### config.mk
export PLATFORM = ihp-sg13g2
export DESIGN_NAME = pwm_duty_ramp_ctrl_flat
export DESIGN_NICKNAME = d
export VERILOG_FILES = /design/src/rtl/pwm_ctrl_pkg.sv /design/src/rtl/pwm_duty_ramp_ctrl_if.sv /design/src/rtl/pwm_strobe_timer.sv /design/src/rtl/pwm_duty_ramp_ctrl.sv /design/src/flat_wrapper.sv
export SDC_FILE = /design/constraint.sdc
export NUM_CORES = 1
export LEC_CHECK = 0
export BUFFER_PORTS_ARGS = -buffer_cell sg13g2_buf_1
export CAP_MARGIN = 20
export CORE_MARGIN = 20
export CORE_UTILIZATION = 61
export CTS_CLUSTER_SIZE = 4
export DETAILED_ROUTE_END_ITERATION = 6
export GPL_ROUTABILITY_DRIVEN = 0
export PLACE_DENSITY = 0.82
export SETUP_SLACK_MARGIN = 0.3
export SYNTH_ARGS = -nofsm -noshare
export SYNTH_HDL_FRONTEND = slang
export SYNTH_SLANG_ARGS = --single-unit
### constraint.sdc
create_clock -name clk -period 1.8 [get_ports clk]
set_input_delay 0.27 -clock clk [delete_from_list [all_inputs] [get_ports clk]]
set_output_delay 0.27 -clock clk [all_outputs]
set_load 0.01 [all_outputs]
### src/rtl/pwm_ctrl_pkg.sv
// rtl/pwm_ctrl_pkg.sv - shared duty constants, sequencer state enum and duty clamp helper
package pwm_ctrl_pkg;

    localparam int DUTY_W     = 4;
    localparam int INTERVAL_W = 16;

    // Shared with the PWM generator so both sides leave reset at the same duty.
    localparam logic [DUTY_W-1:0] DUTY_MAX  = DUTY_W'(10);
    localparam logic [DUTY_W-1:0] DUTY_INIT = DUTY_W'(5);

    typedef enum logic [1:0] {
        IDLE,
        WAIT,
        PULSE,
        GAP
    } ramp_state_t;

    function automatic logic [DUTY_W-1:0] clamp_duty(input logic [DUTY_W-1:0] d);
        return (d > DUTY_MAX) ? DUTY_MAX : d;
    endfunction

endpackage

### src/rtl/pwm_duty_ramp_ctrl_if.sv
// rtl/pwm_duty_ramp_ctrl_if.sv - target/manual request and strobe/status bundle; abort port under RAMP_ABORT_EN
interface pwm_duty_ramp_ctrl_if
    import pwm_ctrl_pkg::*;
();

    logic                  target_valid;
    logic [DUTY_W-1:0]     target_duty;
    logic                  target_ready;
    logic [INTERVAL_W-1:0] step_interval;
    logic                  manual_inc;
    logic                  manual_dec;
    logic                  inc_strobe;
    logic                  dec_strobe;
    logic [DUTY_W-1:0]     duty_shadow;
    logic                  busy;
    logic                  done;
`ifdef RAMP_ABORT_EN
    logic                  abort;
`endif

    modport master (
`ifdef RAMP_ABORT_EN
        output abort,
`endif
        output target_valid, target_duty, step_interval, manual_inc, manual_dec,
        input  target_ready, inc_strobe, dec_strobe, duty_shadow, busy, done
    );

    modport slave (
`ifdef RAMP_ABORT_EN
        input  abort,
`endif
        input  target_valid, target_duty, step_interval, manual_inc, manual_dec,
        output target_ready, inc_strobe, dec_strobe, duty_shadow, busy, done
    );

endinterface

### src/rtl/pwm_strobe_timer.sv
// rtl/pwm_strobe_timer.sv - loadable down-counter shared by interval wait and pulse/gap timing
module pwm_strobe_timer #(
    parameter int W = 16
) (
    input  logic         clk,
    input  logic         rst,
    input  logic         load,
    input  logic [W-1:0] load_val,
    input  logic         tick,
    output logic         zero
);

    logic [W-1:0] count;

    always_ff @(posedge clk) begin
        if (rst) begin
            count <= '0;
        end else if (load) begin
            count <= load_val;
        end else if (tick && (count != '0)) begin
            count <= count - 1'b1;
        end
    end

    assign zero = (count == '0);

endmodule

### src/rtl/pwm_duty_ramp_ctrl.sv
// rtl/pwm_duty_ramp_ctrl.sv - ramps PWM duty toward a target with paced inc/dec strobes; RAMP_ABORT_EN adds abort
module pwm_duty_ramp_ctrl
    import pwm_ctrl_pkg::*;
#(
    parameter int PULSE_LEN = 4
) (
    input  logic                 clk,
    input  logic                 rst,
    pwm_duty_ramp_ctrl_if.slave  bus
);

    // Timer runs from load value down to zero, so every phase loads its length minus one.
    localparam logic [INTERVAL_W-1:0] PULSE_LAST = INTERVAL_W'(PULSE_LEN - 1);

    ramp_state_t           state, state_n;
    logic [DUTY_W-1:0]     tgt, tgt_n, shadow, shadow_n, req_tgt;
    logic [INTERVAL_W-1:0] ivl, ivl_n, req_ivl, load_val;
    logic                  dir_up, dir_up_n;
    logic                  done_q, done_n;
    logic                  inc_q, dec_q;
    logic                  abort_pend, abort_pend_n, abort_req;
    logic                  load, zero;

`ifdef RAMP_ABORT_EN
    assign abort_req = bus.abort;
`else
    assign abort_req = 1'b0;
`endif

    assign req_tgt = clamp_duty(bus.target_duty);
    assign req_ivl = (bus.step_interval == '0) ? INTERVAL_W'(1) : bus.step_interval;

    pwm_strobe_timer #(.W(INTERVAL_W)) u_timer (
        .clk      (clk),
        .rst      (rst),
        .load     (load),
        .load_val (load_val),
        .tick     (state != IDLE),
        .zero     (zero)
    );

    always_comb begin
        state_n      = state;
        tgt_n        = tgt;
        ivl_n        = ivl;
        dir_up_n     = dir_up;
        shadow_n     = shadow;
        done_n       = 1'b0;
        abort_pend_n = abort_pend;
        load         = 1'b0;
        load_val     = '0;
        case (state)
            IDLE: begin
                abort_pend_n = 1'b0;
                if (bus.target_valid) begin
                    tgt_n = req_tgt;
                    ivl_n = req_ivl;
                    if (req_tgt == shadow) begin
                        done_n = 1'b1;
                    end else begin
                        state_n  = WAIT;
                        load     = 1'b1;
                        load_val = req_ivl - 1'b1;
                    end
                end else if (bus.manual_inc && !bus.manual_dec && (shadow < DUTY_MAX)) begin
                    tgt_n    = shadow + 1'b1;
                    shadow_n = shadow + 1'b1;
                    dir_up_n = 1'b1;
                    state_n  = PULSE;
                    load     = 1'b1;
                    load_val = PULSE_LAST;
                end else if (bus.manual_dec && !bus.manual_inc && (shadow != '0)) begin
                    tgt_n    = shadow - 1'b1;
                    shadow_n = shadow - 1'b1;
                    dir_up_n = 1'b0;
                    state_n  = PULSE;
                    load     = 1'b1;
                    load_val = PULSE_LAST;
                end
            end
            WAIT: begin
                if (abort_req) begin
                    state_n = IDLE;
                    done_n  = 1'b1;
                end else if (zero) begin
                    // tgt != shadow is guaranteed here, so the step never leaves [0, DUTY_MAX].
                    dir_up_n = (tgt > shadow);
                    shadow_n = dir_up_n ? shadow + 1'b1 : shadow - 1'b1;
                    state_n  = PULSE;
                    load     = 1'b1;
                    load_val = PULSE_LAST;
                end
            end
            PULSE: begin
                abort_pend_n = abort_pend | abort_req;
                if (zero) begin
                    state_n  = GAP;
                    load     = 1'b1;
                    load_val = PULSE_LAST;
                end
            end
            GAP: begin
                abort_pend_n = abort_pend | abort_req;
                if (zero) begin
                    if ((shadow == tgt) || abort_pend_n) begin
                        state_n = IDLE;
                        done_n  = 1'b1;
                    end else begin
                        state_n  = WAIT;
                        load     = 1'b1;
                        load_val = ivl - 1'b1;
                    end
                end
            end
        endcase
    end

    always_ff @(posedge clk) begin
        if (rst) begin
            state      <= IDLE;
            tgt        <= DUTY_INIT;
            ivl        <= INTERVAL_W'(1);
            dir_up     <= 1'b0;
            shadow     <= DUTY_INIT;
            done_q     <= 1'b0;
            inc_q      <= 1'b0;
            dec_q      <= 1'b0;
            abort_pend <= 1'b0;
        end else begin
            state      <= state_n;
            tgt        <= tgt_n;
            ivl        <= ivl_n;
            dir_up     <= dir_up_n;
            shadow     <= shadow_n;
            done_q     <= done_n;
            inc_q      <= (state_n == PULSE) && dir_up_n;
            dec_q      <= (state_n == PULSE) && !dir_up_n;
            abort_pend <= abort_pend_n;
        end
    end

    assign bus.target_ready = (state == IDLE);
    assign bus.busy         = (state != IDLE);
    assign bus.inc_strobe   = inc_q;
    assign bus.dec_strobe   = dec_q;
    assign bus.duty_shadow  = shadow;
    assign bus.done         = done_q;

endmodule

### src/flat_wrapper.sv
// flat-port wrapper written by rule: the top's interface ports become plain ports
module pwm_duty_ramp_ctrl_flat import pwm_ctrl_pkg::*;
#(
    parameter int PULSE_LEN = 4
)
  (clk, rst, bus_target_valid, bus_target_duty, bus_step_interval, bus_manual_inc, bus_manual_dec, bus_target_ready, bus_inc_strobe, bus_dec_strobe, bus_duty_shadow, bus_busy, bus_done);
  pwm_duty_ramp_ctrl_if bus_i ();
  input  logic clk;
  input  logic rst;
  input wire logic [$bits(bus_i.target_valid)-1:0] bus_target_valid;
  input wire logic [$bits(bus_i.target_duty)-1:0] bus_target_duty;
  input wire logic [$bits(bus_i.step_interval)-1:0] bus_step_interval;
  input wire logic [$bits(bus_i.manual_inc)-1:0] bus_manual_inc;
  input wire logic [$bits(bus_i.manual_dec)-1:0] bus_manual_dec;
  output wire logic [$bits(bus_i.target_ready)-1:0] bus_target_ready;
  output wire logic [$bits(bus_i.inc_strobe)-1:0] bus_inc_strobe;
  output wire logic [$bits(bus_i.dec_strobe)-1:0] bus_dec_strobe;
  output wire logic [$bits(bus_i.duty_shadow)-1:0] bus_duty_shadow;
  output wire logic [$bits(bus_i.busy)-1:0] bus_busy;
  output wire logic [$bits(bus_i.done)-1:0] bus_done;
  assign bus_i.target_valid = bus_target_valid;
  assign bus_i.target_duty = bus_target_duty;
  assign bus_i.step_interval = bus_step_interval;
  assign bus_i.manual_inc = bus_manual_inc;
  assign bus_i.manual_dec = bus_manual_dec;
  assign bus_target_ready = bus_i.target_ready;
  assign bus_inc_strobe = bus_i.inc_strobe;
  assign bus_dec_strobe = bus_i.dec_strobe;
  assign bus_duty_shadow = bus_i.duty_shadow;
  assign bus_busy = bus_i.busy;
  assign bus_done = bus_i.done;
  pwm_duty_ramp_ctrl #(.PULSE_LEN(PULSE_LEN)) u_core (.clk(clk), .rst(rst), .bus(bus_i));
endmodule
### ihp-sg13g2_excerpts/config.mk
# From ihp-sg13g2/config.mk (excerpt)
# A value set with ?= is a default, which the design's own settings replace.
export DONT_USE_CELLS += \
sg13g2_lgcp_1 \
sg13g2_sighold \
sg13g2_slgcp_1 \
sg13g2_dfrbp_2
export MIN_ROUTING_LAYER    ?= Metal2
export MAX_ROUTING_LAYER    ?= Metal5
### ihp-sg13g2_excerpts/tech.lef
# From ihp-sg13g2/lef/sg13g2_tech.lef (excerpt)
LAYER Metal1
  TYPE ROUTING ;
  DIRECTION HORIZONTAL ;
  PITCH 0.42 ;
  WIDTH 0.16 ;
END Metal1
LAYER Metal2
  TYPE ROUTING ;
  DIRECTION VERTICAL ;
  PITCH 0.48 ;
  WIDTH 0.20 ;
END Metal2
LAYER Metal3
  TYPE ROUTING ;
  DIRECTION HORIZONTAL ;
  PITCH 0.42 ;
  WIDTH 0.20 ;
END Metal3
LAYER Metal4
  TYPE ROUTING ;
  DIRECTION VERTICAL ;
  PITCH 0.48 ;
  WIDTH 0.20 ;
END Metal4
LAYER Metal5
  TYPE ROUTING ;
  DIRECTION HORIZONTAL ;
  PITCH 0.42 ;
  WIDTH 0.20 ;
END Metal5
# From ihp-sg13g2/lef/sg13g2_stdcell.lef (excerpt)
SITE CoreSite
  CLASS CORE ;
  SIZE 0.48 BY 3.78 ;
END CoreSite
### ihp-sg13g2_excerpts/setRC.tcl
# From ihp-sg13g2/setRC.tcl (excerpt)
# kohm/um and pF/um, for estimates until the routed wires are extracted.
set_layer_rc -layer Metal2 -resistance 2.53519E-03 -capacitance 1.69121E-04
set_layer_rc -layer Metal3 -resistance 1.54329E-03 -capacitance 1.82832E-04
set_layer_rc -layer Metal4 -resistance 6.31424E-04 -capacitance 1.66454E-04
set_layer_rc -layer Metal5 -resistance 6.84051E-04 -capacitance 8.57431E-05
set_wire_rc -signal -resistance 2.07259E-03 -capacitance 1.73072E-04
set_wire_rc -clock -resistance 2.48603E-03 -capacitance 1.44812E-04
### ihp-sg13g2_excerpts/cells.lib
/* Excerpt of the cell library that the flow read, with its values unchanged. Cells: for some kinds
   of gate, the type with the most instances after synthesis (run 1). It also covers part of the
   worst setup path after synthesis (run 1). Delay tables are given for some arcs of that path, cut
   to the rows and columns near its slews and loads. Further tables are examples, with their first
   few index points only. Everything else is left out. */
/* ihp-sg13g2/lib/sg13g2_stdcell_typ_1p20V_25C.lib */
library (sg13g2_stdcell_typ_1p20V_25C) {
  delay_model : table_lookup;
  capacitive_load_unit (1,pf);
  leakage_power_unit : "1pW";
  time_unit : "1ns";
  voltage_unit : "1V";
  input_threshold_pct_fall : 50;
  input_threshold_pct_rise : 50;
  nom_temperature : 25;
  nom_voltage : 1.2;
  output_threshold_pct_fall : 50;
  output_threshold_pct_rise : 50;
  slew_lower_threshold_pct_fall : 20;
  slew_lower_threshold_pct_rise : 20;
  slew_upper_threshold_pct_fall : 80;
  slew_upper_threshold_pct_rise : 80;
  operating_conditions (sg13g2_stdcell_typ_1p20V_25C) {
    process : 1;
    temperature : 25;
    voltage : 1.2;
  }
  lu_table_template (TIMING_DELAY_7x7ds1) {
    variable_1 : input_net_transition;
    variable_2 : total_output_net_capacitance;
  }
  power_lut_template (passive_POWER_7x1ds1) {
    variable_1 : input_transition_time;
  }
  cell (sg13g2_a21oi_1) {
    area : 9.072;
    cell_leakage_power : 114.477;
    pin (Y) {
      direction : "output";
      function : "!((A1*A2)+B1)";
    }
    pin (A1) {
      direction : "input";
      capacitance : 0.00301392;
    }
    pin (A2) {
      direction : "input";
      capacitance : 0.00304949;
    }
    pin (B1) {
      direction : "input";
      capacitance : 0.00287829;
    }
  }
  cell (sg13g2_buf_4) {
    area : 14.5152;
    pin (X) {
      direction : "output";
      function : "A";
      timing () {
        related_pin : "A";
        timing_sense : positive_unate;
        timing_type : combinational;
        cell_fall (TIMING_DELAY_7x7ds1) {
          index_1 ("0.0186, 0.0966");
          index_2 ("0.001, 0.0936");
          values ( \
            "0.0624446, 0.126646", \
            "0.0998451, 0.165055" \
          );
        }
      }
    }
    pin (A) {
      direction : "input";
      capacitance : 0.00370215;
    }
  }
  cell (sg13g2_dfrbpq_1) {
    area : 48.9888;
    cell_leakage_power : 510.516;
    pin (Q) {
      direction : "output";
      function : "IQ";
      timing () {
        related_pin : "CLK";
        timing_sense : non_unate;
        timing_type : rising_edge;
        cell_rise (TIMING_DELAY_7x7ds1) {
          index_1 ("0.0186, 0.0966, 0.174");
          index_2 ("0.001, 0.0234, 0.039");
          values ( \
            "0.156312, 0.221556, 0.264872", \
            "0.193883, 0.259702, 0.303134", \
            "0.219552, 0.28525, 0.328671" \
          );
        }
      }
    }
    pin (CLK) {
      direction : "input";
      capacitance : 0.00276968;
      internal_power () {
        rise_power (passive_POWER_7x1ds1) {
          index_1 ("0.0186, 0.0966");
          values ( \
            "0.0110468, 0.0106605" \
          );
        }
      }
    }
    pin (D) {
      direction : "input";
      capacitance : 0.00141962;
    }
    pin (RESET_B) {
      direction : "input";
      capacitance : 0.00508666;
    }
    ff (IQ,IQN) {
      clear : "RESET_B'";
      clocked_on : "CLK";
      next_state : "D";
    }
  }
  cell (sg13g2_nand2_1) {
    area : 7.2576;
    cell_leakage_power : 81.2456;
    pin (Y) {
      direction : "output";
      function : "!(A*B)";
    }
    pin (A) {
      direction : "input";
      capacitance : 0.00288593;
    }
    pin (B) {
      direction : "input";
      capacitance : 0.00297812;
    }
  }
  cell (sg13g2_nor3_2) {
    area : 16.3296;
    pin (Y) {
      direction : "output";
      function : "!(A+B+C)";
      timing () {
        related_pin : "C";
        timing_sense : negative_unate;
        timing_type : combinational;
        cell_fall (TIMING_DELAY_7x7ds1) {
          index_1 ("0.0186, 0.0966, 0.174");
          index_2 ("0.001, 0.0468");
          values ( \
            "0.0219158, 0.0750388", \
            "0.0433905, 0.121461", \
            "0.0543906, 0.156197" \
          );
        }
      }
    }
    pin (A) {
      direction : "input";
      capacitance : 0.00575969;
    }
    pin (B) {
      direction : "input";
      capacitance : 0.0057518;
    }
    pin (C) {
      direction : "input";
      capacitance : 0.00557185;
    }
  }
  cell (sg13g2_o21ai_1) {
    area : 9.072;
    pin (Y) {
      direction : "output";
      function : "!((A1+A2)*B1)";
      timing () {
        related_pin : "A2";
        timing_sense : negative_unate;
        timing_type : combinational;
        cell_rise (TIMING_DELAY_7x7ds1) {
          index_1 ("0.0186, 0.0966");
          index_2 ("0.001, 0.0234");
          values ( \
            "0.0584838, 0.216364", \
            "0.0878974, 0.251992" \
          );
        }
      }
    }
    pin (A1) {
      direction : "input";
      capacitance : 0.00337155;
    }
    pin (A2) {
      direction : "input";
      capacitance : 0.0033406;
    }
    pin (B1) {
      direction : "input";
      capacitance : 0.00320963;
    }
  }
}
; ---- The excerpt's cells in the synthesized netlist (run 1)
[synth_cells_by_type]
columns = cell_type, n, total_area_um2
row1 = nand2_1, 62, 450.0
row2 = a21oi_1, 54, 489.9
row3 = dfrbpq_1, 46, 2253.5
row4 = o21ai_1, 40, 362.9
row5 = buf_4, 13, 188.7
row6 = nor3_2, 4, 65.3
row7 = other types (30), 258, 2723.1
row8 = all cells, 477, 6533.4

; ---- Slew, load and delay along the worst setup path after synthesis (run 1)
; Ideal clock, no wire load.
[synth_launch]
path_type = reg-to-reg
launch_clk_at_ns = 0.0000
[synth_path_arcs]
columns = cell_type, arc, edge_in_out, input_slew_ns, output_load_pF, cell_delay_ns, t_out_ns
row1 = dfrbpq_1, CLK->Q, rise->rise, 0.0000, 0.0139, 0.1847, 0.1847
row2 = buf_4, A->X, rise->rise, 0.0665, 0.0252, 0.1164, 0.3011
row3 = xor2_1, B->X, rise->fall, 0.0438, 0.0058, 0.0699, 0.3710
row4 = nor4_2, A->Y, fall->rise, 0.0586, 0.0150, 0.2085, 0.5795
row5 = nand3_1, C->Y, rise->fall, 0.1880, 0.0059, 0.1351, 0.7146
row6 = a21oi_2, A1->Y, fall->rise, 0.0855, 0.0088, 0.0881, 0.8027
row7 = nand3_1, B->Y, rise->fall, 0.0686, 0.0084, 0.1166, 0.9193
row8 = buf_8, A->X, fall->fall, 0.0968, 0.0191, 0.1068, 1.0261
row9 = buf_4, A->X, fall->fall, 0.0254, 0.0313, 0.0868, 1.1128
row10 = o21ai_1, A2->Y, fall->rise, 0.0386, 0.0057, 0.0998, 1.2126
row11 = nor3_2, C->Y, rise->fall, 0.0957, 0.0014, 0.0439, 1.2565
[synth_capture]
arrival_ns = 1.2565
required_time_ns = 1.6774
path_slack_ns = 0.4210

==> results of run 1 <==
[state kept, by name (all words and copies together) (netlist names)]
| register | count |
|---|---|
| u_core.bus.dec_strobe | 1 |
| u_core.ivl | 16 |
| u_core.bus.inc_strobe | 1 |
| u_core.state | 2 |
| u_core.dir_up | 1 |
| u_core.u_timer.count | 16 |
| u_core.tgt | 4 |
| u_core.bus.done | 1 |
| u_core.bus.duty_shadow | 4 |
[cell usage in the layout, fill, tap and decap left out, types with 5 or more instances in the layout]
cell,netlist,layout
sg13g2_o21ai_1,40,40
sg13g2_tiehi,1,46
sg13g2_nand2_1,62,61
sg13g2_nand2b_1,11,11
sg13g2_a22oi_1,7,7
sg13g2_nand4_1,5,5
sg13g2_xor2_1,14,14
sg13g2_nor2_1,32,31
sg13g2_and2_1,11,10
sg13g2_nand3_1,27,27
sg13g2_dfrbpq_2,0,12
sg13g2_inv_1,22,22
sg13g2_dfrbpq_1,46,34
sg13g2_buf_1,14,83
sg13g2_buf_4,13,15
sg13g2_mux2_1,8,8
sg13g2_xnor2_1,14,14
sg13g2_nor4_2,6,9
sg13g2_buf_2,6,10
sg13g2_nor3_2,4,7
sg13g2_a221oi_1,13,13
sg13g2_a21oi_1,54,54
sg13g2_nor2b_1,12,12
sg13g2_nor3_1,20,17
[critical path, stage by stage, from the launching register on]
cell	delay [ns]
sg13g2_dfrbpq_2	0.21
sg13g2_nor3_2	0.13
sg13g2_nand3_1	0.10
sg13g2_buf_4	0.11
sg13g2_buf_1	0.13
sg13g2_nor3_2	0.13
sg13g2_and2_1	0.16
sg13g2_nand3_1	0.12
sg13g2_a21oi_1	0.13
sg13g2_a221oi_1	0.09
[where the power goes]
group | switching [mW] | internal (mW)
sequential | 0.196 | 1.76
combinational | 1.24 | 0.910
clock | 0.228 | 0.187
total | 1.67 | 2.86
[worst min-delay path by stage]
stage	start	endpoint	slack, ns
4_1_cts	bus_step_interval[3]	u_core.ivl[3]$_SDFFE_PP0P_	0.25
3_5_place_dp	u_core.ivl[15]$_SDFFE_PP0P_	u_core.ivl[15]$_SDFFE_PP0P_	0.31
3_3_place_gp	u_core.ivl[15]$_SDFFE_PP0P_	u_core.ivl[15]$_SDFFE_PP0P_	0.30
5_1_grt	bus_step_interval[3]	u_core.ivl[3]$_SDFFE_PP0P_	0.24
6_report	bus_step_interval[3]	u_core.ivl[3]$_SDFFE_PP0P_	0.26
2_1_floorplan	u_core.ivl[14]$_SDFFE_PP0P_	u_core.ivl[14]$_SDFFE_PP0P_	0.29
[metrics by stage]
step / power, mW / util, % / hold WS, ns / std cells
2_1_floorplan: 3.522 / - / 0.2857 / 522
3_3_place_gp: 3.745 / 68.37 / 0.3026 / 555
3_5_place_dp: 3.814 / 68.37 / 0.3068 / 555
4_1_cts: 4.322 / 70.64 / 0.2463 / 574
5_1_grt: 4.811 / 73.08 / 0.2397 / 594
6_report: 4.527 / 73.08 / 0.2558 / 594
[layer usage]
metal / part of all wire, % / global-route usage [%] / vias up
Metal5: 0 / 0 / -
Metal4: 5.3 / 0 / 0
Metal3: 45 / 14.54 / 135
Metal2: 50 / 21.36 / 1576
Metal1: - / - / 1877
[timing repair]
item | 4_1_cts | 5_1_grt
resized for setup | 5 | 29
setup buffers | 8 | 20
pin swaps | 7 | 17
setup endpoints to repair | 21 | 22
[layout make-up]
class	count	area, um2
multi-input combinational	370	3758
tie	46	333.8
timing repair buffer	99	780.2
inverter	22	123.4
clock buffer	9	130.6
clock inverter	2	10.89
sequential	46	2275
fill	501	2731
[kinds of logic (layout without fill, tap and decap cells)]
logic type	Yosys count	after routing	synth area share, %
other	1	46	0.1111
AND/OR/NAND/NOR	216	216	30.13
buffers and inverters	60	132	8.915
AO/OA/AOI/OAI	118	118	17.91
XOR/XNOR	28	28	6.221
multiplexers	8	8	2.222
flip-flops	46	46	34.49
==> run_results.csv, run 1 <==
group,metric,value,unit
outcome,result_of_the_run,"complete, no violations",
cells_and_area,final_nets,619,
sta,layout_setup_ws,0.3659,ns
logic_synthesis,yosysWarnings,1,
critical_path,worstPathMaxFanout,6,
power,power_per_cell_area,610.8,nW/um2
critical_path,required,1.91,ns
routing,dr_wl_metal4,692,um
cells_and_area,drive_above_1_share,10.94,%
logic_synthesis,yosysMostFrequentCell,"sg13g2_nand2_1",
logic_synthesis,netlist.top_cell.by_area,"sg13g2_dfrbpq_1",
clock_network,clk_pin_slew_worst_paths,0.05,ns
floorplanning,fp.dieH,143.5,um
critical_path,regToRegEndpoint,"u_core.u_timer.count[11]$_SDFFE_PP0P_",
critical_path,critPathCaptureType,"flop",
clock_network,cts-buffers-inserted,9,
sta,slew-limit-headroom,84.88,%
place,dp_worst_setup_slack,0.04325,ns
cells_and_area,layout-area-overhead-vs-synth,13.44,%
sta,layout_worst_path_cycle_share,79.67,%
place,place.port_buffers,33,
floorplanning,floorplan.tapcells,0,
logic_synthesis,netlist_area,6534,um2
sta,fmaxAchievable,697.3,MHz
power,power_leakage,199.3,nW
routing,wl_per_cell,22.17,um
clock_network,cts_root_buf,"sg13g2_buf_4",
critical_path,ff2ff_path_depth,9,
power,vdd.ir_drop.worst,7.679,mV
logic_synthesis,avgSynthCellArea,13.70,um2
critical_path,worst_setup_path_startpoint,"u_core.u_timer.count[1]$_SDFFE_PP0P_",
routing,ant_nets,0,
routing,detail_route.iter0.violations,227,
floorplanning,boundary_pin_count,34,
sta,setup-tns-final,0,ns
sta,worst_clock_skew,0.004696,ns
floorplanning,rows,26,
place,dpl-instance-area,6935,um2
sta,grt_setup_unrepaired,"true",
floorplanning,floorplan.initialDensity,64.42,%
critical_path,worstSetupStartpointType,"flop",
routing,metal2_length,6534,um
logic_synthesis,synth.lib_cells_used.distinct,36,
sta,fanout_violations,0,
global_routing,grt_overflow,0,
global_routing,pin_count_of_the_biggest_net_entering_global_routing,9,
run,drv.max_cap_violation_count,0,
critical_path,timing.critical_path.arrival,1.54,ns
logic_synthesis,ys_top_cells_by_count,"sg13g2_nand2_1, sg13g2_a21oi_1, sg13g2_dfrbpq_1",
sta,hold_violations,0,
critical_path,regToRegSetupSlack,0.37,ns
clock_network,clock_latency,0.23,ns
floorplanning,die_w,143.5,um
floorplanning,floorplan.die_area,20590,um2
clock_network,h-tree-depth,3,
cells_and_area,finalInstanceArea,7412,um2
sta,slew_viol_final,0,
routing,detail_route.wirelength,13170,um
worst_hold_path,hold-path-cell-count,3,
cells_and_area,final_antenna_diode_count,0,
routing,drt_drc_violations_left,0,
logic_synthesis,synth_cells,477,
place,hpwl,10290,um
global_routing,antenna_found_initial,0,
clock_network,cts.path.max_buffers,2,
worst_hold_path,min_path_type,"input pin to flop",
routing,wl_metal3,5944,um
logic_synthesis,postSynthRegisterBits,46,
sta,worst-slew-pin-transition,0.3792,ns
routing,drt_pass1_iterations,4,
global_routing,groute.usage.overall,8.781,%
clock_network,clock_tree_from_tritoncts,"built",
logic_synthesis,netlist.area_leader.share,34.49,%
clock_network,clock_sinks,46,
logic_synthesis,ys.flop_type,"sg13g2_dfrbpq_1",
logic_synthesis,post_synthesis_sequential_area_ratio,34.49,%
critical_path,worstSetupEndpoint,"u_core.u_timer.count[11]$_SDFFE_PP0P_",
global_routing,grt_first_pass_wirelength,20540,um
critical_path,worstReg2RegStart,"u_core.u_timer.count[1]$_SDFFE_PP0P_",
routing,detail_route.vias_per_cell,6.040,
sta,setup_viol,0,
clock_network,holdBufCountCts,0,
routing,vias,3588,
sta,finalCriticalPeriod,1.434,ns
global_routing,grt_pass1_vias,3456,
critical_path,kind_of_critical_path,"flop to flop",
logic_synthesis,synth_top_cells_by_area,"sg13g2_dfrbpq_1, sg13g2_a21oi_1, sg13g2_nand2_1",
floorplanning,std_cell_core_area,10140,um2
Power figures use the tool's default switching activity.
==> run 2: changes to the inputs <==
Settings changed: CORE_UTILIZATION 61 to 55, PLACE_DENSITY 0.82 to 0.78.
Clock period 1.8 ns to 1.2 ns, I/O delays scaled along.
==> run_results.csv, run 2 (synthesis gave the netlist of run 1 again) <==
group,metric,value,unit
power,power_per_cell_area,919.3,nW/um2
power,power_leakage,211.0,nW
routing,vias,4581,
cells_and_area,layout-area-overhead-vs-synth,41.88,%
routing,drt_drc_violations_left,0,
sta,slew_viol_final,0,
global_routing,groute.usage.overall,10.25,%
clock_network,clock_sinks,46,
run,drv.max_cap_violation_count,0,
floorplanning,std_cell_core_area,11480,um2
critical_path,regToRegEndpoint,"u_core.u_timer.count[0]$_SDFFE_PP0P_",
floorplanning,floorplan.initialDensity,56.91,%
cells_and_area,mostFrequentLayoutCells,"sg13g2_buf_1, sg13g2_tiehi, sg13g2_nand2_1, sg13g2_o21ai_1, sg13g2_dfrbpq_1",
critical_path,worstPathMaxFanout,5,
critical_path,critPathCaptureType,"flop",
floorplanning,die_w,149.0,um
clock_network,h-tree-depth,3,
critical_path,ff2ff_path_depth,10,
critical_path,critical_path_top_delay_cell,"sg13g2_dfrbpq_2",
place,placed_cells_incl_taps,685,
cells_and_area,drive_above_1_share,20.83,%
sta,worst-slew-pin-transition,0.2619,ns
floorplanning,floorplan.die_area,22200,um2
power,vdd.ir_drop.worst,12.76,mV
floorplanning,boundary_pin_count,34,
routing,detail_route.wirelength,17650,um
clock_network,clock_latency,0.24,ns
routing,wl_per_cell,23.73,um
power,power.total,8.521,mW
sta,fmaxAchievable,652.2,MHz
critical_path,worstSetupStartpointType,"flop",
sta,layout_worst_path_cycle_share,127.8,%
critical_path,worstReg2RegStart,"u_core.bus.duty_shadow[2]$_SDFFE_PP1P_",
sta,slew-limit-headroom,89.56,%
floorplanning,fp.dieH,149.0,um
global_routing,global_route_metal2_utilization,26.24,%
critical_path,cell_occurring_most_often_along_the_worst_timing_path,"sg13g2_buf_1",
floorplanning,floorplan.tapcells,0,
sta,hold-worst-slack,0.1969,ns
cells_and_area,layout_commonest_cell,"sg13g2_buf_1",
clock_network,cts-buffers-inserted,9,
global_routing,grt_use_metal4,0.4014,%
outcome,violations,"setup timing",
routing,ant_nets,0,
critical_path,worstSetupEndpoint,"u_core.u_timer.count[0]$_SDFFE_PP0P_",
clock_network,cts_root_buf,"sg13g2_buf_4",
clock_network,clock_tree_from_tritoncts,"built",
sta,grt_setup_unrepaired,"true",
critical_path,required,1.32,ns
place,dp_worst_setup_slack,-0.3170,ns
critical_path,critical-path-max-stage-delay,0.23,ns
sta,fanout_violations,0,
global_routing,global_route.peak_usage_layer,"Metal2",
sta,setup_viol,30,
outcome,result_of_the_run,"finished with violations",
sta,layout_setup_ws,-0.3333,ns
critical_path,worst_setup_path_startpoint,"u_core.bus.duty_shadow[2]$_SDFFE_PP1P_",
routing,detail_route.iter0.violations,511,
global_routing,grt_pass1_vias,4264,
cells_and_area,leading_registers_by_flop_count,"u_core.ivl x16, u_core.u_timer.count x16",
sta,worst_clock_skew,0.01099,ns
routing,drt_pass1_iterations,5,
critical_path,kind_of_critical_path,"flop to flop",
global_routing,grtUsagemetal3,15.69,%
cells_and_area,final_nets,764,
routing,detail_route.vias_per_cell,6.157,
global_routing,pin_count_of_the_biggest_net_entering_global_routing,9,
floorplanning,rows,28,
cells_and_area,final_antenna_diode_count,0,
worst_hold_path,min_path_type,"input pin to flop",
global_routing,grt_first_pass_wirelength,26090,um
clock_network,cts.path.max_buffers,2,
clock_network,clk_pin_slew_worst_paths,0.05,ns
place,hpwl,12320,um
place,place.port_buffers,33,
critical_path,regToRegSetupSlack,-0.33,ns
cells_and_area,finalNonFillerCells,744,
sta,hold_violations,0,
critical_path,timing.critical_path.arrival,1.65,ns
sta,finalCriticalPeriod,1.533,ns
global_routing,grt_overflow,0,
critical_path,cells_along_the_critical_path,"buf_1 -> or4_1 -> a22oi_1 -> nor3_2 -> buf_2 -> buf_1 -> a21oi_1 -> o21ai_1 -> a221oi_1 -> nor2_1",
global_routing,antenna_found_initial,0,
[run 2: power breakdown]
group / internal [mW] / switching, mW
clock network: 0.328 / 0.376
logic: 2.37 / 2.62
registers: 2.63 / 0.195
[run 2: cell type report]
| type | instances | area (um2) |
|---|---|---|
| Multi-Input combinational cell | 370 | 4035 |
| Fill cell | 439 | 2212 |
| Tie cell | 46 | 333.8 |
| Clock inverter | 2 | 10.89 |
| Sequential cell | 46 | 2266 |
| Clock buffer | 14 | 166.9 |
| Timing Repair Buffer | 244 | 2332 |
| Inverter | 22 | 125.2 |
[run 2: worst max-delay path, delay by kind of cell (launching register included)]
kind	cells	cell delay, ns
AOI/OAI and AO/OA	4	0.51
DFF	1	0.23
and+or+nand+nor	3	0.37
buffers and inverters	3	0.29
[run 2: timing repair]
| item | CTS | global route |
|---|---|---|
| endpoints found under the setup margin | 50 | 51 |
| hold buffers | 0 | 0 |
| resized for setup | 85 | 31 |
| pin swaps | 29 | 24 |
| setup buffers | 29 | 14 |
[run 2: stage by stage]
step | utilization, % | instance area, um2 | setup TNS (ns)
floorplan | - | 7123 | -1.984
global placement | 70.46 | 8090 | -3.820
detailed placement | 70.46 | 8090 | -6.315
CTS | 78.29 | 8989 | -3.896
global route | 80.74 | 9270 | -9.531
finish | 80.74 | 9270 | -6.985
[run 2: layer usage]
layer,share of wire (%),wire (um)
Metal5,0.38,67
Metal4,11,1862
Metal3,41,7314
Metal2,48,8408
[run 2: how the worst min path moves through the flow]
stage | startpoint | to | slack, ns | depth (start not counted)
2_1_floorplan | u_core.ivl[14]$_SDFFE_PP0P_ | u_core.ivl[14]$_SDFFE_PP0P_ | 0.29 | 2
5_1_grt | bus_step_interval[11] | u_core.ivl[11]$_SDFFE_PP0P_ | 0.18 | 4
6_report | bus_step_interval[11] | u_core.ivl[11]$_SDFFE_PP0P_ | 0.20 | 4
4_1_cts | bus_step_interval[11] | u_core.ivl[11]$_SDFFE_PP0P_ | 0.19 | 4
3_3_place_gp | u_core.ivl[15]$_SDFFE_PP0P_ | u_core.ivl[15]$_SDFFE_PP0P_ | 0.30 | 2
3_5_place_dp | u_core.ivl[15]$_SDFFE_PP0P_ | u_core.ivl[15]$_SDFFE_PP0P_ | 0.31 | 2
==> run 3: changes to the inputs <==
Settings changed: ABC_AREA from default to 1, CORE_ASPECT_RATIO from default to 0.75.
==> run_results.csv, run 3 <==
group,metric,value,unit
logic_synthesis,netlist_area,6479,um2
floorplanning,rows,24,
floorplanning,floorplan.tapcells,0,
routing,detail_route.vias_per_cell,5.864,
floorplanning,std_cell_core_area,11320,um2
sta,fmaxAchievable,500.1,MHz
global_routing,pin_count_of_the_biggest_net_entering_global_routing,9,
sta,finalCriticalPeriod,2.000,ns
sta,hold_violations,0,
clock_network,clock_sinks,46,
floorplanning,boundary_pin_count,34,
clock_network,h-tree-depth,3,
cells_and_area,fillers,395,
place,place.port_buffers,33,
power,power_leakage,193.9,nW
worst_hold_path,min_path_type,"input pin to flop",
sta,worst_clock_skew,0.009832,ns
clock_network,cts.path.max_buffers,2,
logic_synthesis,avgSynthCellArea,12.18,um2
logic_synthesis,netlist.top_cell.by_area,"sg13g2_dfrbpq_1",
outcome,violations,"setup timing",
floorplanning,floorplan.initialDensity,57.23,%
critical_path,timing.critical_path.arrival,2.12,ns
clock_network,clock_latency,0.25,ns
cells_and_area,finalNonFillerCells,829,
sta,setup_viol,27,
logic_synthesis,synth_cells,532,
power,vdd.ir_drop.worst,29.03,mV
global_routing,grt_first_pass_wirelength,25610,um
run,drv.max_cap_violation_count,0,
power,netSwitchingPower,2.473,mW
global_routing,groute.usage.overall,10.03,%
clock_network,clk_pin_slew_worst_paths,0.05,ns
routing,wl_per_cell,23.38,um
logic_synthesis,synth.lib_cells_used.distinct,27,
cells_and_area,final_antenna_diode_count,0,
floorplanning,floorplan.die_area,22150,um2
logic_synthesis,yosysWarnings,1,
global_routing,grt_overflow,0,
power,clock_power_share,10.2,%
sta,layout_worst_path_cycle_share,166.6,%
critical_path,required,1.32,ns
routing,ant_nets,0,
clock_network,cts-buffers-inserted,9,
cells_and_area,final_nets,849,
power,power_per_cell_area,735.6,nW/um2
power,fraction_of_power_consumed_by_combinational_cells,52.2,%
logic_synthesis,yosysMostFrequentCell,"sg13g2_nand2_1",
sta,hold-worst-slack,0.1858,ns
logic_synthesis,netlist.area_leader.share,34.78,%
critical_path,worstPathMaxFanout,6,
cells_and_area,leading_registers_by_flop_count,"u_core.ivl x16, u_core.u_timer.count x16",
routing,drt_drc_violations_left,0,
critical_path,critPathCaptureType,"flop",
clock_network,holdBufCountCts,0,
routing,vias,4861,
place,placed_cells_incl_taps,763,
outcome,result_of_the_run,"finished with violations",
logic_synthesis,ys.flop_type,"sg13g2_dfrbpq_1",
clock_network,cts_root_buf,"sg13g2_buf_4",
global_routing,antenna_found_initial,0,
sta,worst-slew-pin-transition,0.1995,ns
cells_and_area,layout-area-overhead-vs-synth,48.25,%
critical_path,kind_of_critical_path,"flop to flop",
logic_synthesis,synth_top_cells_by_area,"sg13g2_dfrbpq_1, sg13g2_nand2_1, sg13g2_o21ai_1",
cells_and_area,layout_commonest_cell,"sg13g2_buf_1",
sta,fanout_violations,0,
critical_path,worstSetupStartpointType,"flop",
logic_synthesis,postSynthRegisterBits,46,
floorplanning,fp.dieH,134.0,um
sta,layout_setup_ws,-0.7996,ns
cells_and_area,drive_above_1_share,22.56,%
sta,setup-tns-final,-18.63,ns
logic_synthesis,post_synthesis_sequential_area_ratio,34.78,%
place,dp_worst_setup_slack,-0.6736,ns
routing,detail_route.wirelength,19380,um
sta,slew-limit-headroom,92.04,%
routing,drt_pass1_iterations,5,
sta,slew_viol_final,0,
sta,grt_setup_unrepaired,"true",
floorplanning,die_w,165.3,um
logic_synthesis,ys_top_cells_by_count,"sg13g2_nand2_1, sg13g2_inv_1, sg13g2_nor2_1",
place,hpwl,11920,um
power,p_int,4.592,mW
cells_and_area,finalCoreUtilization,84.84,%
cells_and_area,mostFrequentLayoutCells,"sg13g2_buf_1, sg13g2_inv_1, sg13g2_nand2_1, sg13g2_o21ai_1, sg13g2_tiehi",
clock_network,clock_tree_from_tritoncts,"built",
routing,detail_route.iter0.violations,430,
global_routing,grt_pass1_vias,4262,
power,switching_share,35.00,%
power,power.sequential.fraction,37.6,%
[run 3: changes by cell type in the layout (fill, tap and decap cells not counted), sizes merged, moves of 8 or more]
cell / delta
a21oi: -11
a221oi: -12
buf: +12
inv: +48
mux2: -8
nand2: +41
nor2: +24
nor2b: +35
nor4: -13
o21ai: +8
xnor2: +9
[run 3: cell type report]
| class | count | area [um2] | area share, % |
|---|---|---|---|
| Timing Repair Buffer | 256 | 2495 | 25.97 |
| Clock inverter | 2 | 10.89 | 0.1133 |
| Sequential cell | 46 | 2266 | 23.59 |
| Inverter | 70 | 424.6 | 4.420 |
| Multi-Input combinational cell | 395 | 3908 | 40.69 |
| Clock buffer | 14 | 166.9 | 1.738 |
| Tie cell | 46 | 333.8 | 3.476 |
[run 3: metrics by stage]
step	power (mW)	area [um2]
after global routing	7.367	9605
after floorplan	4.446	7034
after CTS	6.394	9126
after detailed placement	5.281	8364
final	7.066	9605
after global placement	5.158	8364
[run 3: metal layers]
metal	vias to the layer above	wire [um]	track usage, %	part of all wire, %
Metal5	-	27	0	0.14
Metal4	8	2177	0.4123	11
Metal3	367	7549	15.09	39
Metal2	2215	9624	25.85	50
Metal1	2271	-	-	-
[run 3: worst paths after layout]
check / startpoint / endpoint / slack, ns / depth (start not counted)
worst min-delay path: bus_step_interval[3] / u_core.ivl[3]$_SDFFE_PP0P_ / 0.19 / 4
worst min register to register: u_core.ivl[11]$_SDFFE_PP0P_ / u_core.ivl[11]$_SDFFE_PP0P_ / 0.35 / 2
worst max register to register: u_core.u_timer.count[1]$_SDFFE_PP0P_ / u_core.u_timer.count[1]$_SDFFE_PP0P_ / -0.80 / 15
worst max-delay path: u_core.u_timer.count[1]$_SDFFE_PP0P_ / u_core.u_timer.count[1]$_SDFFE_PP0P_ / -0.80 / 15
[run 3: power groups by stage]
stage / clock (mW) / combinational, mW / sequential, mW
2_1_floorplan: 0 / 1.78 / 2.67
3_3_place_gp: 0 / 2.50 / 2.65
3_5_place_dp: 0 / 2.61 / 2.67
4_1_cts: 0.714 / 3.04 / 2.64
5_1_grt: 0.776 / 3.91 / 2.68
6_report: 0.719 / 3.69 / 2.66
[run 3: cell families (layout without fill, tap and decap cells)]
logic type | count (synthesis) | count (layout) | synth area share [%]
other | 1 | 46 | 0.1120
AO/OA/AOI/OAI | 96 | 96 | 13.72
buffers and inverters | 90 | 342 | 9.129
XOR/XNOR | 30 | 30 | 6.721
AND/OR/NAND/NOR | 269 | 269 | 35.54
flip-flops | 46 | 46 | 34.78
[run 3: worst max-delay path, cell delays in order, from the launching register on]
cell             delay (ns)
sg13g2_dfrbpq_2        0.20
sg13g2_nor2_2          0.07
sg13g2_nand4_1         0.13
sg13g2_buf_1           0.11
sg13g2_nor3_2          0.09
sg13g2_nand4_1         0.19
sg13g2_nor3_2          0.13
sg13g2_nand3_1         0.14
sg13g2_nor3_2          0.12
sg13g2_buf_2           0.12
sg13g2_nor2_2          0.08
sg13g2_buf_1           0.11
sg13g2_nand2_1         0.04
sg13g2_nand3_1         0.12
sg13g2_nand2_1         0.09
sg13g2_nor2b_2         0.13
[run 3: repair_timing]
action                     CTS  global route
gates resized for setup     59            64
setup endpoints to repair   47            49
setup buffers               33            17
gates cloned                 0             0
pin swaps                   20            22
